This design was run with a modified .lib file in place of the original IHP SG13G2 PDK's. Gate delays, capacitances and power were changed (see the excerpt below), so these are not the results of the original IHP SG13G2. The PDK's .lef, .gds and wire RC files are unchanged.

$ cat src/rtl/host_byte_bridge.sv
// Byte-serial host front end: parses framed host bytes into core commands and
// 64-bit data words, and serializes core output words back to the host.
module host_byte_bridge #(
  parameter int CMD_W = 16
) (
  input  logic             clk,
  input  logic             rst,
  input  logic [7:0]       hin,
  input  logic             hin_isReady,
  output logic             hin_canReceive,
  output logic [7:0]       hout,
  output logic             hout_isReady,
  input  logic             hout_canReceive,
  output logic [CMD_W-1:0] cmd,
  output logic             cmd_hasAny,
  input  logic             cmd_consume,
  output logic [63:0]      in,
  output logic             in_isReady,
  input  logic             in_canReceive,
  input  logic [63:0]      out,
  input  logic             out_isReady,
  output logic             out_canReceive
);

  typedef enum logic [2:0] {
    RX_IDLE, RX_CMD_B0, RX_CMD_B1, RX_CMD_WAIT, RX_DATA_B, RX_DATA_WAIT, RX_RD_ARM
  } rx_state_e;

  typedef enum logic {TX_IDLE, TX_SHIFT} tx_state_e;

  rx_state_e   rx_state_q, rx_state_d;
  logic [15:0] cmd_q, cmd_d;
  logic [63:0] word_q, word_d;
  logic [2:0]  rx_bcnt_q, rx_bcnt_d;
  logic [6:0]  wcnt_q, wcnt_d;
  logic [6:0]  rd_n_q, rd_n_d;
  logic        tcnt_load;

  tx_state_e   tx_state_q, tx_state_d;
  logic [63:0] sr_q, sr_d;
  logic [3:0]  bcnt_q, bcnt_d;
  logic [6:0]  tcnt_q, tcnt_d;

  // RX: header decode, payload assembly and the core-side hold states.
  always_comb begin
    // NOTE: every output of this block gets a default first so no path can infer a latch.
    rx_state_d     = rx_state_q;
    cmd_d          = cmd_q;
    word_d         = word_q;
    rx_bcnt_d      = rx_bcnt_q;
    wcnt_d         = wcnt_q;
    rd_n_d         = rd_n_q;
    tcnt_load      = 1'b0;
    hin_canReceive = 1'b0;
    cmd_hasAny     = 1'b0;
    in_isReady     = 1'b0;
    unique case (rx_state_q)
      RX_IDLE: begin
        hin_canReceive = 1'b1;
        if (hin_isReady) begin
          unique case (hin[7:6])
            2'b00: rx_state_d = RX_CMD_B0;
            2'b01: begin
              wcnt_d     = {1'b0, hin[5:0]} + 7'd1;
              rx_bcnt_d  = 3'd0;
              rx_state_d = RX_DATA_B;
            end
            2'b10: begin
              rd_n_d     = {1'b0, hin[5:0]} + 7'd1;
              rx_state_d = RX_RD_ARM;
            end
            default: ;
          endcase
        end
      end
      RX_CMD_B0: begin
        hin_canReceive = 1'b1;
        if (hin_isReady) begin
          cmd_d[7:0] = hin;
          rx_state_d = RX_CMD_B1;
        end
      end
      RX_CMD_B1: begin
        hin_canReceive = 1'b1;
        if (hin_isReady) begin
          cmd_d[15:8] = hin;
          rx_state_d  = RX_CMD_WAIT;
        end
      end
      RX_CMD_WAIT: begin
        cmd_hasAny = 1'b1;
        if (cmd_consume) rx_state_d = RX_IDLE;
      end
      RX_DATA_B: begin
        hin_canReceive = 1'b1;
        if (hin_isReady) begin
          word_d    = {word_q[55:0], hin};
          rx_bcnt_d = rx_bcnt_q + 3'd1;
          if (rx_bcnt_q == 3'd7) rx_state_d = RX_DATA_WAIT;
        end
      end
      RX_DATA_WAIT: begin
        in_isReady = 1'b1;
        if (in_canReceive) begin
          wcnt_d     = wcnt_q - 7'd1;
          rx_state_d = (wcnt_q == 7'd1) ? RX_IDLE : RX_DATA_B;
        end
      end
      RX_RD_ARM: begin
        // tcnt is only reloaded once TX has drained the previous READ.
        if (tcnt_q == 7'd0) begin
          tcnt_load  = 1'b1;
          rx_state_d = RX_IDLE;
        end
      end
      default: rx_state_d = RX_IDLE;
    endcase
  end

  // TX: take one core word at a time while READ credit remains, emit MSB first.
  always_comb begin
    tx_state_d     = tx_state_q;
    sr_d           = sr_q;
    bcnt_d         = bcnt_q;
    tcnt_d         = tcnt_q;
    out_canReceive = 1'b0;
    hout_isReady   = 1'b0;
    hout           = 8'h00;
    unique case (tx_state_q)
      TX_IDLE: begin
        out_canReceive = (tcnt_q != 7'd0);
        if (out_canReceive && out_isReady) begin
          sr_d       = out;
          bcnt_d     = 4'd8;
          tcnt_d     = tcnt_q - 7'd1;
          tx_state_d = TX_SHIFT;
        end
      end
      TX_SHIFT: begin
        hout_isReady = 1'b1;
        hout         = sr_q[63:56];
        if (hout_canReceive) begin
          sr_d   = {sr_q[55:0], 8'h00};
          bcnt_d = bcnt_q - 4'd1;
          if (bcnt_q == 4'd1) tx_state_d = TX_IDLE;
        end
      end
      default: tx_state_d = TX_IDLE;
    endcase
    // A load only happens at tcnt==0, when TX cannot be decrementing it.
    if (tcnt_load) tcnt_d = rd_n_q;
  end

  // Payload registers read as zero whenever their valid is low.
  assign cmd = cmd_hasAny ? cmd_q[CMD_W-1:0] : '0;
  assign in  = in_isReady ? word_q : '0;

  // NOTE: state registers use non-blocking assignments so every flop samples pre-edge values.
  always_ff @(posedge clk) begin
    if (rst) begin
      rx_state_q <= RX_IDLE;
      cmd_q      <= '0;
      word_q     <= '0;
      rx_bcnt_q  <= '0;
      wcnt_q     <= '0;
      rd_n_q     <= '0;
      tx_state_q <= TX_IDLE;
      sr_q       <= '0;
      bcnt_q     <= '0;
      tcnt_q     <= '0;
    end else begin
      rx_state_q <= rx_state_d;
      cmd_q      <= cmd_d;
      word_q     <= word_d;
      rx_bcnt_q  <= rx_bcnt_d;
      wcnt_q     <= wcnt_d;
      rd_n_q     <= rd_n_d;
      tx_state_q <= tx_state_d;
      sr_q       <= sr_d;
      bcnt_q     <= bcnt_d;
      tcnt_q     <= tcnt_d;
    end
  end

endmodule
$ cat config.mk
export PLATFORM = ihp-sg13g2
export DESIGN_NAME = host_byte_bridge
export DESIGN_NICKNAME = d
export VERILOG_FILES = /design/src/rtl/host_byte_bridge.sv
export SDC_FILE = /design/constraint.sdc
export NUM_CORES = 1
export LEC_CHECK = 0
export BUFFER_PORTS_ARGS = -buffer_cell sg13g2_buf_2
export CORE_MARGIN = 24
export CORE_UTILIZATION = 50
export CTS_CLUSTER_DIAMETER = 120
export DETAILED_ROUTE_END_ITERATION = 16
export GPL_TIMING_DRIVEN = 0
export HOLD_SLACK_MARGIN = 0.08
export LIB_FILES = /design/modified/sg13g2_stdcell_typ_1p20V_25C.lib
export PLACE_DENSITY = 0.73
export SYNTH_ARGS = -nofsm -noshare
export SYNTH_HDL_FRONTEND = slang
export SYNTH_SLANG_ARGS = --single-unit
$ cat constraint.sdc
create_clock -name clk -period 3.1 [get_ports clk]
set_clock_uncertainty 0.1 [all_clocks]
set_input_delay 0.62 -clock clk [delete_from_list [all_inputs] [get_ports clk]]
set_output_delay 0.62 -clock clk [all_outputs]
set_load 0.05 [all_outputs]
$ cat ihp-sg13g2_excerpts/config.mk
# Excerpt of ihp-sg13g2/config.mk
# The design's config.mk overrides what is set with ?=.
export DONT_USE_CELLS += \
sg13g2_lgcp_1 \
sg13g2_sighold \
sg13g2_slgcp_1 \
sg13g2_dfrbp_2
export CORE_MARGIN ?= 17.5
export PLACE_DENSITY ?= 0.65
export MIN_ROUTING_LAYER    ?= Metal2
export MAX_ROUTING_LAYER    ?= Metal5
$ cat ihp-sg13g2_excerpts/tech.lef
# Excerpt of ihp-sg13g2/lef/sg13g2_tech.lef
LAYER Metal2
  TYPE ROUTING ;
  DIRECTION VERTICAL ;
  PITCH 0.48 ;
  WIDTH 0.20 ;
END Metal2
LAYER Metal3
  TYPE ROUTING ;
  DIRECTION HORIZONTAL ;
  PITCH 0.42 ;
  WIDTH 0.20 ;
END Metal3
LAYER Metal4
  TYPE ROUTING ;
  DIRECTION VERTICAL ;
  PITCH 0.48 ;
  WIDTH 0.20 ;
END Metal4
LAYER Metal5
  TYPE ROUTING ;
  DIRECTION HORIZONTAL ;
  PITCH 0.42 ;
  WIDTH 0.20 ;
END Metal5
# Excerpt of ihp-sg13g2/lef/sg13g2_stdcell.lef
SITE CoreSite
  CLASS CORE ;
  SIZE 0.48 BY 3.78 ;
END CoreSite
$ cat ihp-sg13g2_excerpts/setRC.tcl
# Excerpt of ihp-sg13g2/setRC.tcl
# Resistance in kohm and capacitance in pF, per um of wire. Final timing uses extracted values instead.
set_layer_rc -layer Metal2 -resistance 2.53519E-03 -capacitance 1.69121E-04
set_layer_rc -layer Metal3 -resistance 1.54329E-03 -capacitance 1.82832E-04
set_layer_rc -layer Metal4 -resistance 6.31424E-04 -capacitance 1.66454E-04
set_layer_rc -layer Metal5 -resistance 6.84051E-04 -capacitance 8.57431E-05
set_wire_rc -signal -resistance 2.07259E-03 -capacitance 1.73072E-04
set_wire_rc -clock -resistance 2.48603E-03 -capacitance 1.44812E-04
$ cat ihp-sg13g2_excerpts/modified/cells.lib
/* Modified .lib (not the original IHP SG13G2 values) */
/* Excerpt of the modified library that the flow read. It holds, for a selection of cell families,
   the type with the most instances after synthesis. It also covers part of the worst setup path
   after layout. Delay tables are given for some arcs of that path, cut to the rows and columns near
   its slews and loads. Further tables are examples, with their first few index points only.
   Everything else is left out. */
/* /design/modified/sg13g2_stdcell_typ_1p20V_25C.lib (modified) */
library (sg13g2_stdcell_typ_1p20V_25C) {
  delay_model : table_lookup;
  capacitive_load_unit (1,pf);
  leakage_power_unit : "1pW";
  time_unit : "1ns";
  voltage_unit : "1V";
  input_threshold_pct_fall : 50;
  input_threshold_pct_rise : 50;
  nom_voltage : 1.2;
  output_threshold_pct_fall : 50;
  output_threshold_pct_rise : 50;
  slew_lower_threshold_pct_fall : 20;
  slew_lower_threshold_pct_rise : 20;
  slew_upper_threshold_pct_fall : 80;
  slew_upper_threshold_pct_rise : 80;
  power_lut_template (POWER_7x7ds1) {
    variable_1 : input_transition_time;
    variable_2 : total_output_net_capacitance;
  }
  lu_table_template (TIMING_DELAY_7x7ds1) {
    variable_1 : input_net_transition;
    variable_2 : total_output_net_capacitance;
  }
  power_lut_template (passive_POWER_7x1ds1) {
    variable_1 : input_transition_time;
  }
  cell (sg13g2_a21oi_1) {
    area : 9.072;
    cell_leakage_power : 62.9624;
    pin (Y) {
      direction : "output";
      function : "!((A1*A2)+B1)";
      timing () {
        related_pin : "A1";
        timing_sense : negative_unate;
        timing_type : combinational;
        cell_rise (TIMING_DELAY_7x7ds1) {
          index_1 ("0.0186, 0.0966");
          index_2 ("0.001, 0.0234");
          values ( \
            "0.0619215, 0.235888", \
            "0.0958951, 0.278734" \
          );
        }
      }
      internal_power () {
        related_pin : "B1";
        rise_power (POWER_7x7ds1) {
          index_1 ("0.0186, 0.0966, 0.174");
          index_2 ("0.001, 0.0234, 0.039");
          values ( \
            "0.00205045, 0.00245955, 0.00242181", \
            "0.0019961, 0.00223201, 0.00227592", \
            "0.0021369, 0.00216202, 0.00221642" \
          );
        }
      }
    }
    pin (A1) {
      direction : "input";
      capacitance : 0.00409893;
      rise_capacitance : 0.00406085;
      fall_capacitance : 0.00413701;
    }
    pin (A2) {
      direction : "input";
      capacitance : 0.00414731;
      rise_capacitance : 0.00421032;
      fall_capacitance : 0.0040843;
    }
    pin (B1) {
      direction : "input";
      capacitance : 0.00391447;
      rise_capacitance : 0.00401037;
      fall_capacitance : 0.00381859;
    }
  }
  cell (sg13g2_and2_1) {
    area : 9.072;
    cell_leakage_power : 108.712;
    pin (X) {
      direction : "output";
      function : "(A*B)";
      timing () {
        related_pin : "B";
        timing_sense : positive_unate;
        timing_type : combinational;
        cell_rise (TIMING_DELAY_7x7ds1) {
          index_1 ("0.0186, 0.0966, 0.174, 0.3294");
          index_2 ("0.001, 0.0234");
          values ( \
            "0.0914151, 0.180222", \
            "0.131299, 0.221124", \
            "0.158489, 0.24986", \
            "0.197711, 0.292337" \
          );
        }
      }
    }
    pin (A) {
      direction : "input";
      capacitance : 0.00272054;
      rise_capacitance : 0.00272248;
      fall_capacitance : 0.00271859;
    }
    pin (B) {
      direction : "input";
      capacitance : 0.00271365;
      rise_capacitance : 0.00277077;
      fall_capacitance : 0.00265653;
    }
  }
  cell (sg13g2_buf_1) {
    area : 7.2576;
    cell_leakage_power : 41.9205;
    pin (X) {
      direction : "output";
      function : "A";
    }
    pin (A) {
      direction : "input";
      capacitance : 0.00271607;
      rise_capacitance : 0.00275128;
      fall_capacitance : 0.00268086;
    }
  }
  cell (sg13g2_buf_2) {
    area : 9.072;
    pin (X) {
      direction : "output";
      function : "A";
      timing () {
        related_pin : "A";
        timing_sense : positive_unate;
        timing_type : combinational;
        cell_rise (TIMING_DELAY_7x7ds1) {
          index_1 ("0.0186, 0.0966, 0.174");
          index_2 ("0.001, 0.0468, 0.078");
          values ( \
            "0.0773743, 0.174159, 0.234554", \
            "0.129042, 0.227318, 0.287647", \
            "0.162472, 0.262792, 0.323214" \
          );
        }
      }
    }
    pin (A) {
      direction : "input";
      capacitance : 0.00314311;
      rise_capacitance : 0.0031956;
      fall_capacitance : 0.00309062;
    }
  }
  cell (sg13g2_buf_4) {
    area : 14.5152;
    pin (X) {
      direction : "output";
      function : "A";
      timing () {
        related_pin : "A";
        timing_sense : positive_unate;
        timing_type : combinational;
        cell_rise (TIMING_DELAY_7x7ds1) {
          index_1 ("0.0186, 0.0966");
          index_2 ("0.001, 0.0936, 0.156");
          values ( \
            "0.0977905, 0.202131, 0.262882", \
            "0.155336, 0.261309, 0.321743" \
          );
        }
      }
    }
    pin (A) {
      direction : "input";
      capacitance : 0.00444258;
      rise_capacitance : 0.00463104;
      fall_capacitance : 0.00425413;
    }
  }
  cell (sg13g2_buf_8) {
    area : 23.5872;
    pin (X) {
      direction : "output";
      function : "A";
      timing () {
        related_pin : "A";
        timing_sense : positive_unate;
        timing_type : combinational;
        cell_rise (TIMING_DELAY_7x7ds1) {
          index_1 ("0.0186, 0.0966, 0.174");
          index_2 ("0.001, 0.1872");
          values ( \
            "0.0771012, 0.177621", \
            "0.129276, 0.231419", \
            "0.163221, 0.268073" \
          );
        }
      }
    }
    pin (A) {
      direction : "input";
      capacitance : 0.0102789;
      rise_capacitance : 0.0104506;
      fall_capacitance : 0.0101073;
    }
  }
  cell (sg13g2_dfrbpq_1) {
    area : 48.9888;
    cell_leakage_power : 260.363;
    pin (Q) {
      direction : "output";
      function : "IQ";
    }
    pin (CLK) {
      direction : "input";
      capacitance : 0.00387755;
      rise_capacitance : 0.00415709;
      fall_capacitance : 0.00355142;
      internal_power () {
        rise_power (passive_POWER_7x1ds1) {
          index_1 ("0.0186, 0.0966");
          values ( \
            "0.00994212, 0.00959445" \
          );
        }
      }
    }
    pin (D) {
      direction : "input";
      capacitance : 0.00198747;
      rise_capacitance : 0.00197334;
      fall_capacitance : 0.00200161;
    }
    pin (RESET_B) {
      direction : "input";
      capacitance : 0.00712132;
      rise_capacitance : 0.00713523;
      fall_capacitance : 0.00710973;
    }
    ff (IQ,IQN) {
      clear : "RESET_B'";
      clocked_on : "CLK";
      next_state : "D";
    }
  }
  cell (sg13g2_dfrbpq_2) {
    area : 50.8032;
    pin (Q) {
      direction : "output";
      function : "IQ";
      timing () {
        related_pin : "CLK";
        timing_sense : non_unate;
        timing_type : rising_edge;
        cell_rise (TIMING_DELAY_7x7ds1) {
          index_1 ("0.0186, 0.0966");
          index_2 ("0.001, 0.0468");
          values ( \
            "0.266292, 0.3804", \
            "0.325995, 0.440088" \
          );
        }
      }
    }
    pin (CLK) {
      direction : "input";
      capacitance : 0.00389068;
      rise_capacitance : 0.0041707;
      fall_capacitance : 0.00356399;
    }
    pin (D) {
      direction : "input";
      capacitance : 0.00199259;
      rise_capacitance : 0.00197866;
      fall_capacitance : 0.00200654;
    }
    pin (RESET_B) {
      direction : "input";
      capacitance : 0.00718301;
      rise_capacitance : 0.00719751;
      fall_capacitance : 0.00717093;
    }
    ff (IQ,IQN) {
      clear : "RESET_B'";
      clocked_on : "CLK";
      next_state : "D";
    }
  }
  cell (sg13g2_inv_1) {
    area : 5.4432;
    cell_leakage_power : 32.1316;
    pin (Y) {
      direction : "output";
      function : "!(A)";
      timing () {
        related_pin : "A";
        timing_sense : negative_unate;
        timing_type : combinational;
        cell_rise (TIMING_DELAY_7x7ds1) {
          index_1 ("0.0186, 0.0966");
          index_2 ("0.001, 0.0234");
          values ( \
            "0.0298188, 0.123101", \
            "0.0577584, 0.1847" \
          );
        }
      }
    }
    pin (A) {
      direction : "input";
      capacitance : 0.0029248;
      rise_capacitance : 0.00297758;
      fall_capacitance : 0.00287202;
    }
  }
  cell (sg13g2_mux2_1) {
    area : 18.144;
    cell_leakage_power : 123.169;
    pin (X) {
      direction : "output";
      function : "(!S*A0)+(S*A1)";
      timing () {
        related_pin : "A0";
        timing_sense : positive_unate;
        timing_type : combinational;
        cell_rise (TIMING_DELAY_7x7ds1) {
          index_1 ("0.0186, 0.0966, 0.174");
          index_2 ("0.001, 0.0234");
          values ( \
            "0.0793178, 0.150218", \
            "0.114972, 0.186207", \
            "0.139235, 0.211366" \
          );
        }
      }
    }
    pin (A0) {
      direction : "input";
      capacitance : 0.00364252;
      rise_capacitance : 0.00369814;
      fall_capacitance : 0.00358688;
    }
    pin (A1) {
      direction : "input";
      capacitance : 0.00377884;
      rise_capacitance : 0.00383424;
      fall_capacitance : 0.00372344;
    }
    pin (S) {
      direction : "input";
      capacitance : 0.00661591;
      rise_capacitance : 0.00667653;
      fall_capacitance : 0.00655528;
    }
  }
  cell (sg13g2_nand2_1) {
    area : 7.2576;
    cell_leakage_power : 34.1232;
    pin (Y) {
      direction : "output";
      function : "!(A*B)";
      timing () {
        related_pin : "A";
        timing_sense : negative_unate;
        timing_type : combinational;
        cell_rise (TIMING_DELAY_7x7ds1) {
          index_1 ("0.0186, 0.0966, 0.174");
          index_2 ("0.001, 0.0234, 0.039");
          values ( \
            "0.0345314, 0.132028, 0.197746", \
            "0.0664325, 0.19686, 0.264922", \
            "0.0823525, 0.248228, 0.32442" \
          );
        }
      }
      internal_power () {
        related_pin : "B";
        rise_power (POWER_7x7ds1) {
          index_1 ("0.0186, 0.0966");
          index_2 ("0.001, 0.0234, 0.039");
          values ( \
            "0.00241687, 0.00259967, 0.00256909", \
            "0.00222786, 0.00243101, 0.00243744" \
          );
        }
      }
    }
    pin (A) {
      direction : "input";
      capacitance : 0.00285707;
      rise_capacitance : 0.00289836;
      fall_capacitance : 0.00281578;
    }
    pin (B) {
      direction : "input";
      capacitance : 0.00294834;
      rise_capacitance : 0.00306507;
      fall_capacitance : 0.0028316;
    }
  }
  cell (sg13g2_nor2_1) {
    area : 7.2576;
    cell_leakage_power : 67.9973;
    pin (Y) {
      direction : "output";
      function : "!(A+B)";
      timing () {
        related_pin : "A";
        timing_sense : negative_unate;
        timing_type : combinational;
        cell_rise (TIMING_DELAY_7x7ds1) {
          index_1 ("0.0186, 0.0966, 0.174");
          index_2 ("0.001, 0.0234, 0.039");
          values ( \
            "0.0469816, 0.193667, 0.29422", \
            "0.0734839, 0.228525, 0.329416", \
            "0.0878842, 0.25894, 0.361117" \
          );
        }
      }
    }
    pin (A) {
      direction : "input";
      capacitance : 0.00310149;
      rise_capacitance : 0.00307242;
      fall_capacitance : 0.00313056;
    }
    pin (B) {
      direction : "input";
      capacitance : 0.00297744;
      rise_capacitance : 0.00305263;
      fall_capacitance : 0.00290225;
    }
  }
  cell (sg13g2_o21ai_1) {
    area : 9.072;
    cell_leakage_power : 102.578;
    pin (Y) {
      direction : "output";
      function : "!((A1+A2)*B1)";
      timing () {
        related_pin : "A1";
        timing_sense : negative_unate;
        timing_type : combinational;
        cell_rise (TIMING_DELAY_7x7ds1) {
          index_1 ("0.0186, 0.0966, 0.174");
          index_2 ("0.001, 0.0234, 0.039");
          values ( \
            "0.0675099, 0.225863, 0.334294", \
            "0.0963018, 0.258592, 0.367309", \
            "0.115023, 0.286603, 0.395717" \
          );
        }
      }
    }
    pin (A1) {
      direction : "input";
      capacitance : 0.00377614;
      rise_capacitance : 0.00387988;
      fall_capacitance : 0.00367239;
    }
    pin (A2) {
      direction : "input";
      capacitance : 0.00374147;
      rise_capacitance : 0.00395084;
      fall_capacitance : 0.0035321;
    }
    pin (B1) {
      direction : "input";
      capacitance : 0.00359479;
      rise_capacitance : 0.00369557;
      fall_capacitance : 0.003494;
    }
  }
  cell (sg13g2_or3_1) {
    area : 12.7008;
    cell_leakage_power : 96.3192;
    pin (X) {
      direction : "output";
      function : "(A+B+C)";
      timing () {
        related_pin : "A";
        timing_sense : positive_unate;
        timing_type : combinational;
        cell_rise (TIMING_DELAY_7x7ds1) {
          index_1 ("0.0186, 0.0966");
          index_2 ("0.001, 0.0234, 0.039");
          values ( \
            "0.0716576, 0.146739, 0.195257", \
            "0.117041, 0.192559, 0.241033" \
          );
        }
      }
    }
    pin (A) {
      direction : "input";
      capacitance : 0.0025164;
      rise_capacitance : 0.00252667;
      fall_capacitance : 0.00250615;
    }
    pin (B) {
      direction : "input";
      capacitance : 0.0024518;
      rise_capacitance : 0.00248745;
      fall_capacitance : 0.00241615;
    }
    pin (C) {
      direction : "input";
      capacitance : 0.00233099;
      rise_capacitance : 0.00242441;
      fall_capacitance : 0.00223758;
    }
  }
  cell (sg13g2_tiehi) {
    area : 7.2576;
    cell_leakage_power : 21.4845;
    pin (L_HI) {
      direction : "output";
      function : "1";
    }
  }
  cell (sg13g2_xnor2_1) {
    area : 14.5152;
    cell_leakage_power : 81.8021;
    pin (Y) {
      direction : "output";
      function : "!(A^B)";
      timing () {
        related_pin : "A";
        timing_sense : non_unate;
        timing_type : combinational;
        cell_rise (TIMING_DELAY_7x7ds1) {
          index_1 ("0.0186, 0.0966");
          index_2 ("0.001, 0.0234");
          values ( \
            "0.0576599, 0.1976", \
            "0.0868541, 0.231698" \
          );
        }
      }
    }
    pin (A) {
      direction : "input";
      capacitance : 0.00747698;
      rise_capacitance : 0.00752112;
      fall_capacitance : 0.00743284;
    }
    pin (B) {
      direction : "input";
      capacitance : 0.00676745;
      rise_capacitance : 0.00679578;
      fall_capacitance : 0.00673912;
    }
  }
}
(results with the modified .lib)
**The excerpt's cells in the synthesized netlist**

Instances and area:

| cell type | number | area (um^2) |
|---|---|---|
| dfrbpq_1 | 176 | 8,622.0 |
| nand2_1 | 169 | 1,226.5 |
| a21oi_1 | 115 | 1,043.3 |
| nor2_1 | 100 | 725.8 |
| and2_1 | 95 | 861.8 |
| buf_1 | 51 | 370.1 |
| buf_2 | 30 | 272.2 |
| o21ai_1 | 16 | 145.2 |
| buf_4 | 9 | 130.6 |
| inv_1 | 8 | 43.5 |
| mux2_1 | 6 | 108.9 |
| xnor2_1 | 6 | 87.1 |
| or3_1 | 5 | 63.5 |
| buf_8 | 4 | 94.3 |
| tiehi | 1 | 7.3 |
| types not in the excerpt (22) | 256 | 2,788.4 |
| all cells | 1,047 | 16,590.5 |

**Worst setup path after layout, arc by arc**

Loads are pin plus wire capacitance. Wire resistance can move a delay away from a plain table lookup.

- Kind: register to output
- Launch clock arrival: 0.5818 ns

Arcs:

| cell type | arc | edge in and out | input wire delay (ns) | input transition (ns) | fanout | load (pF) | arc delay (ns) |
|---|---|---|---|---|---|---|---|
| dfrbpq_2 | CLK to Q | rise to rise | 0.0000 | 0.0415 | 4 | 0.0256 | 0.3449 |
| buf_2 | A to X | rise to rise | 0.0002 | 0.1007 | 2 | 0.0116 | 0.1535 |
| buf_4 | A to X | rise to rise | 0.0002 | 0.0515 | 8 | 0.0566 | 0.1843 |
| buf_8 | A to X | rise to rise | 0.0012 | 0.0987 | 3 | 0.0274 | 0.1446 |
| buf_8 | A to X | rise to rise | 0.0002 | 0.0414 | 8 | 0.0496 | 0.1185 |
| buf_2 | A to X | rise to rise | 0.0006 | 0.0516 | 3 | 0.0228 | 0.1455 |
| buf_4 | A to X | rise to rise | 0.0003 | 0.0784 | 8 | 0.0628 | 0.2118 |
| and2_1 | B to X | rise to rise | 0.0011 | 0.1076 | 1 | 0.0186 | 0.2056 |
| buf_8 | A to X | rise to rise | 0.0005 | 0.1114 | 1 | 0.0547 | 0.1649 |

- Arrival: 2.2607 ns
- Data required time: 2.3800 ns
- Setup slack: 0.1193 ns

(results with the modified .lib)
==> reports/qor.csv <==
metric,value,unit
largest net degree at the start of global routing,17,
DR iter-0 viols,532,
failing checks,fanout limit,
class of the worst hold path,primary input to register,
r2r setup slk,0.61,ns
clock network power share,0.320,
syn avg cell area,15.8,um^2
Final TNS setup,0,ns
Crit path top cell by count,buf_8,
post-synthesis cell count,1047,
switching power total,2180,uW
P_leak,0.324,uW
cell count of the worst reg-to-reg path,10,
Metal2 wire length,22200,um
pwr dens,351,nW/um^2
Tot GR Track Use,0.102,
nets,1605,
core box area,32300,um^2
max-fanout violation count,1,
vias per std cell,5.56,
Slew @ Worst Pin,0.463,ns
highest routed layer,Metal4,
# DRC,0,
Num CTS Buffers,49,
Syn-to-layout area delta,33.0,%
chip height,230,um
crit-path cells,"buf_2, buf_4, buf_8, buf_8, buf_2, buf_4, and2_1, buf_8",
CP peak stage delay,0.34,ns
antenna violations before repair,0,
post-detail-place hpwl,31900,um
Relative slew margins,0.815,
"Cell Area, Placed",20000,um^2
synthesized area,16600,um^2
max-capacitance violation count,0,
critical path class,register to output port,
Routed Antenna Nets,0,
DR WL/cell,26.2,um
Fin Hold WS,0.215,ns
Yosys reg bits,176,
most frequent cells after synthesis,"176 x dfrbpq_1, 169 x nand2_1, 115 x a21oi_1, 100 x nor2_1, 95 x and2_1",
crit end category,output port,
DR WL Metal4,991,um
Post-Layout Inst Area,22100,um^2
vias in the first global route,9007,
CTS Root Cell,buf_8,
Die X-Extent,230,um
first-pass GRT wire length,61800,um
diode count,0,
ranking of synthesized cells by area,"dfrbpq_1 52%, nand2_1 7.4%, a21oi_1 6.3%, a221oi_1 5.2%, and2_1 5.2%",
share of post-route cells with drive strength above 1,0.201,
most area-hungry cell type in the Yosys netlist,dfrbpq_1,
min Tclk post-route,2.98,ns
share of the synthesized area in the top cell type,0.520,
CTS Buffer Depth,3,
Metal3 wire length,17200,um
crit share post-route,0.962,
Critical Path RT,2.38,ns
Seq pwr share,0.452,
H-tree levels,5,
Sw Share,0.282,
"count leader, synth",dfrbpq_1,
endpoints failing hold,0,
internal power,5550,uW
Slew Limit Fails,0,
clock-pin slew on the worst setup and hold paths,0.04,ns
Skew-Pair Late Insertion Delay,0.59,ns
status,"finished, violations left",
"Arr. time, crit path",2.26,ns
total grt overflow,0,
TritonRoute pass-1 iters,4,
I/O Buffers,168,
Die ar.,53000,um^2
CTS tree,built,
Ys Warns,1,
top_reg_cell synth,dfrbpq_1,
Hold Crit Depth,3,
final estimated routing congestion in global placement,0.523,
part of the power in combinational logic,0.228,
Total Wirelength,40400,um
Max VDD drop,7.38,mV
clock sinks,176,
endpoints failing setup,0,
starting density of the core,0.513,
Critical-path top delay cell,dfrbpq_2,
IO Pins,172,
Well-Tap Cells,0,
worst-path fanout max,8,
register area share after synthesis,0.520,
CP startpoint kind,register,
routed vias,8561,
Netlist cell types,37,
fmax,335,MHz
fill count,1619,
RSZ-0062 raised after global routing,no,
num rows,47,
## per-layer routing
| metal | GRT usage | vias to the layer above |
|---|---|---|
| Metal3 | 0.156 | 176 |
| Metal1 | - | 4504 |
| Metal4 | 0.000251 | 0 |
| Metal2 | 0.261 | 3881 |
| Metal5 | 0 | - |
## per-stage QoR
step	utilization	setup slack [ns]	power [uW]	instances
floorplan	-	0.776	4660	1222
global placement	0.600	0.531	5050	1390
detailed placement	0.618	-0.0107	5210	1470
CTS	0.678	0.00761	7700	1538
global route	0.682	0.00134	8070	1540
finish	0.682	0.119	7730	1540
## state kept, by name, summed over array words and instances, names as in the netlist
signal,count
rx_state_q,3
bcnt_q,4
tx_state_q,1
cmd_q,16
sr_q,64
rx_bcnt_q,3
rd_n_q,7
tcnt_q,7
wcnt_q,7
word_q,64
## worst max-delay path, delay by kind of cell (launching register included)
kind / cells / cell delay (ns)
buffers and inverters: 7 / 1.11
flip-flops: 1 / 0.34
AND/OR/NAND/NOR: 1 / 0.21
## cells by family after synthesis
| kind of cell | after synthesis | synth area share |
|---|---|---|
| XOR/XNOR | 7 | 0.00612 |
| AO/OA/AOI/OAI | 204 | 0.133 |
| other | 1 | 0.000437 |
| AND/OR/NAND/NOR | 550 | 0.279 |
| multiplexers | 6 | 0.00656 |
| flip-flops | 176 | 0.520 |
| buffers and inverters | 103 | 0.0553 |
## final timing paths
path	start	endpoint
worst min register to register	sr_q[60]	sr_q[60]
worst max-delay path	tx_state_q	hout[6]
worst max register to register	tcnt_q[0]	sr_q[39]
worst min-delay path	out[7]	sr_q[7]
## power groups by stage
stage,sequential (uW),clock (uW),combinational (uW)
6_report,3500,2480,1760
5_1_grt,3520,2600,1950
4_1_cts,3490,2490,1710
3_5_place_dp,3530,0,1680
3_3_place_gp,3520,0,1530
2_1_floorplan,3480,0,1180
## cell type report
type	instances	area, um^2	area share
buffer	93	904	0.0410
tie	176	1280	0.0579
timing repair buffer	254	2400	0.109
multi-input combinational	767	7060	0.320
clock buffer	65	1740	0.0787
sequential	176	8630	0.391
inverter	9	54.4	0.00247
## repair_timing
action / 4_1_cts / 5_1_grt
setup buffers: 4 / 2
setup endpoints to repair: 80 / 56
cloned: 0 / 0
pin swaps: 0 / 0
gates resized for setup: 40 / 22
hold buffers: 0 / 0
## placed cells by master, fill, tap and decap left out, drive strengths merged
| master | count |
|---|---|
| nand3 | 6 |
| nor3 | 66 |
| buf | 412 |
| xor2 | 1 |
| inv | 9 |
| nor2b | 69 |
| nand2b | 12 |
| nor4 | 6 |
| or2 | 3 |
| dfrbpq | 176 |
| a21oi | 116 |
| xnor2 | 6 |
| or3 | 5 |
| and4 | 1 |
| a22oi | 10 |
| a21o | 2 |
| nand3b | 6 |
| nand2 | 171 |
| or4 | 3 |
| a221oi | 60 |
| and2 | 95 |
| tiehi | 176 |
| nor2 | 103 |
| nand4 | 1 |
| and3 | 3 |
| mux2 | 6 |
| o21ai | 16 |
(Power assumes the default switching activity.)
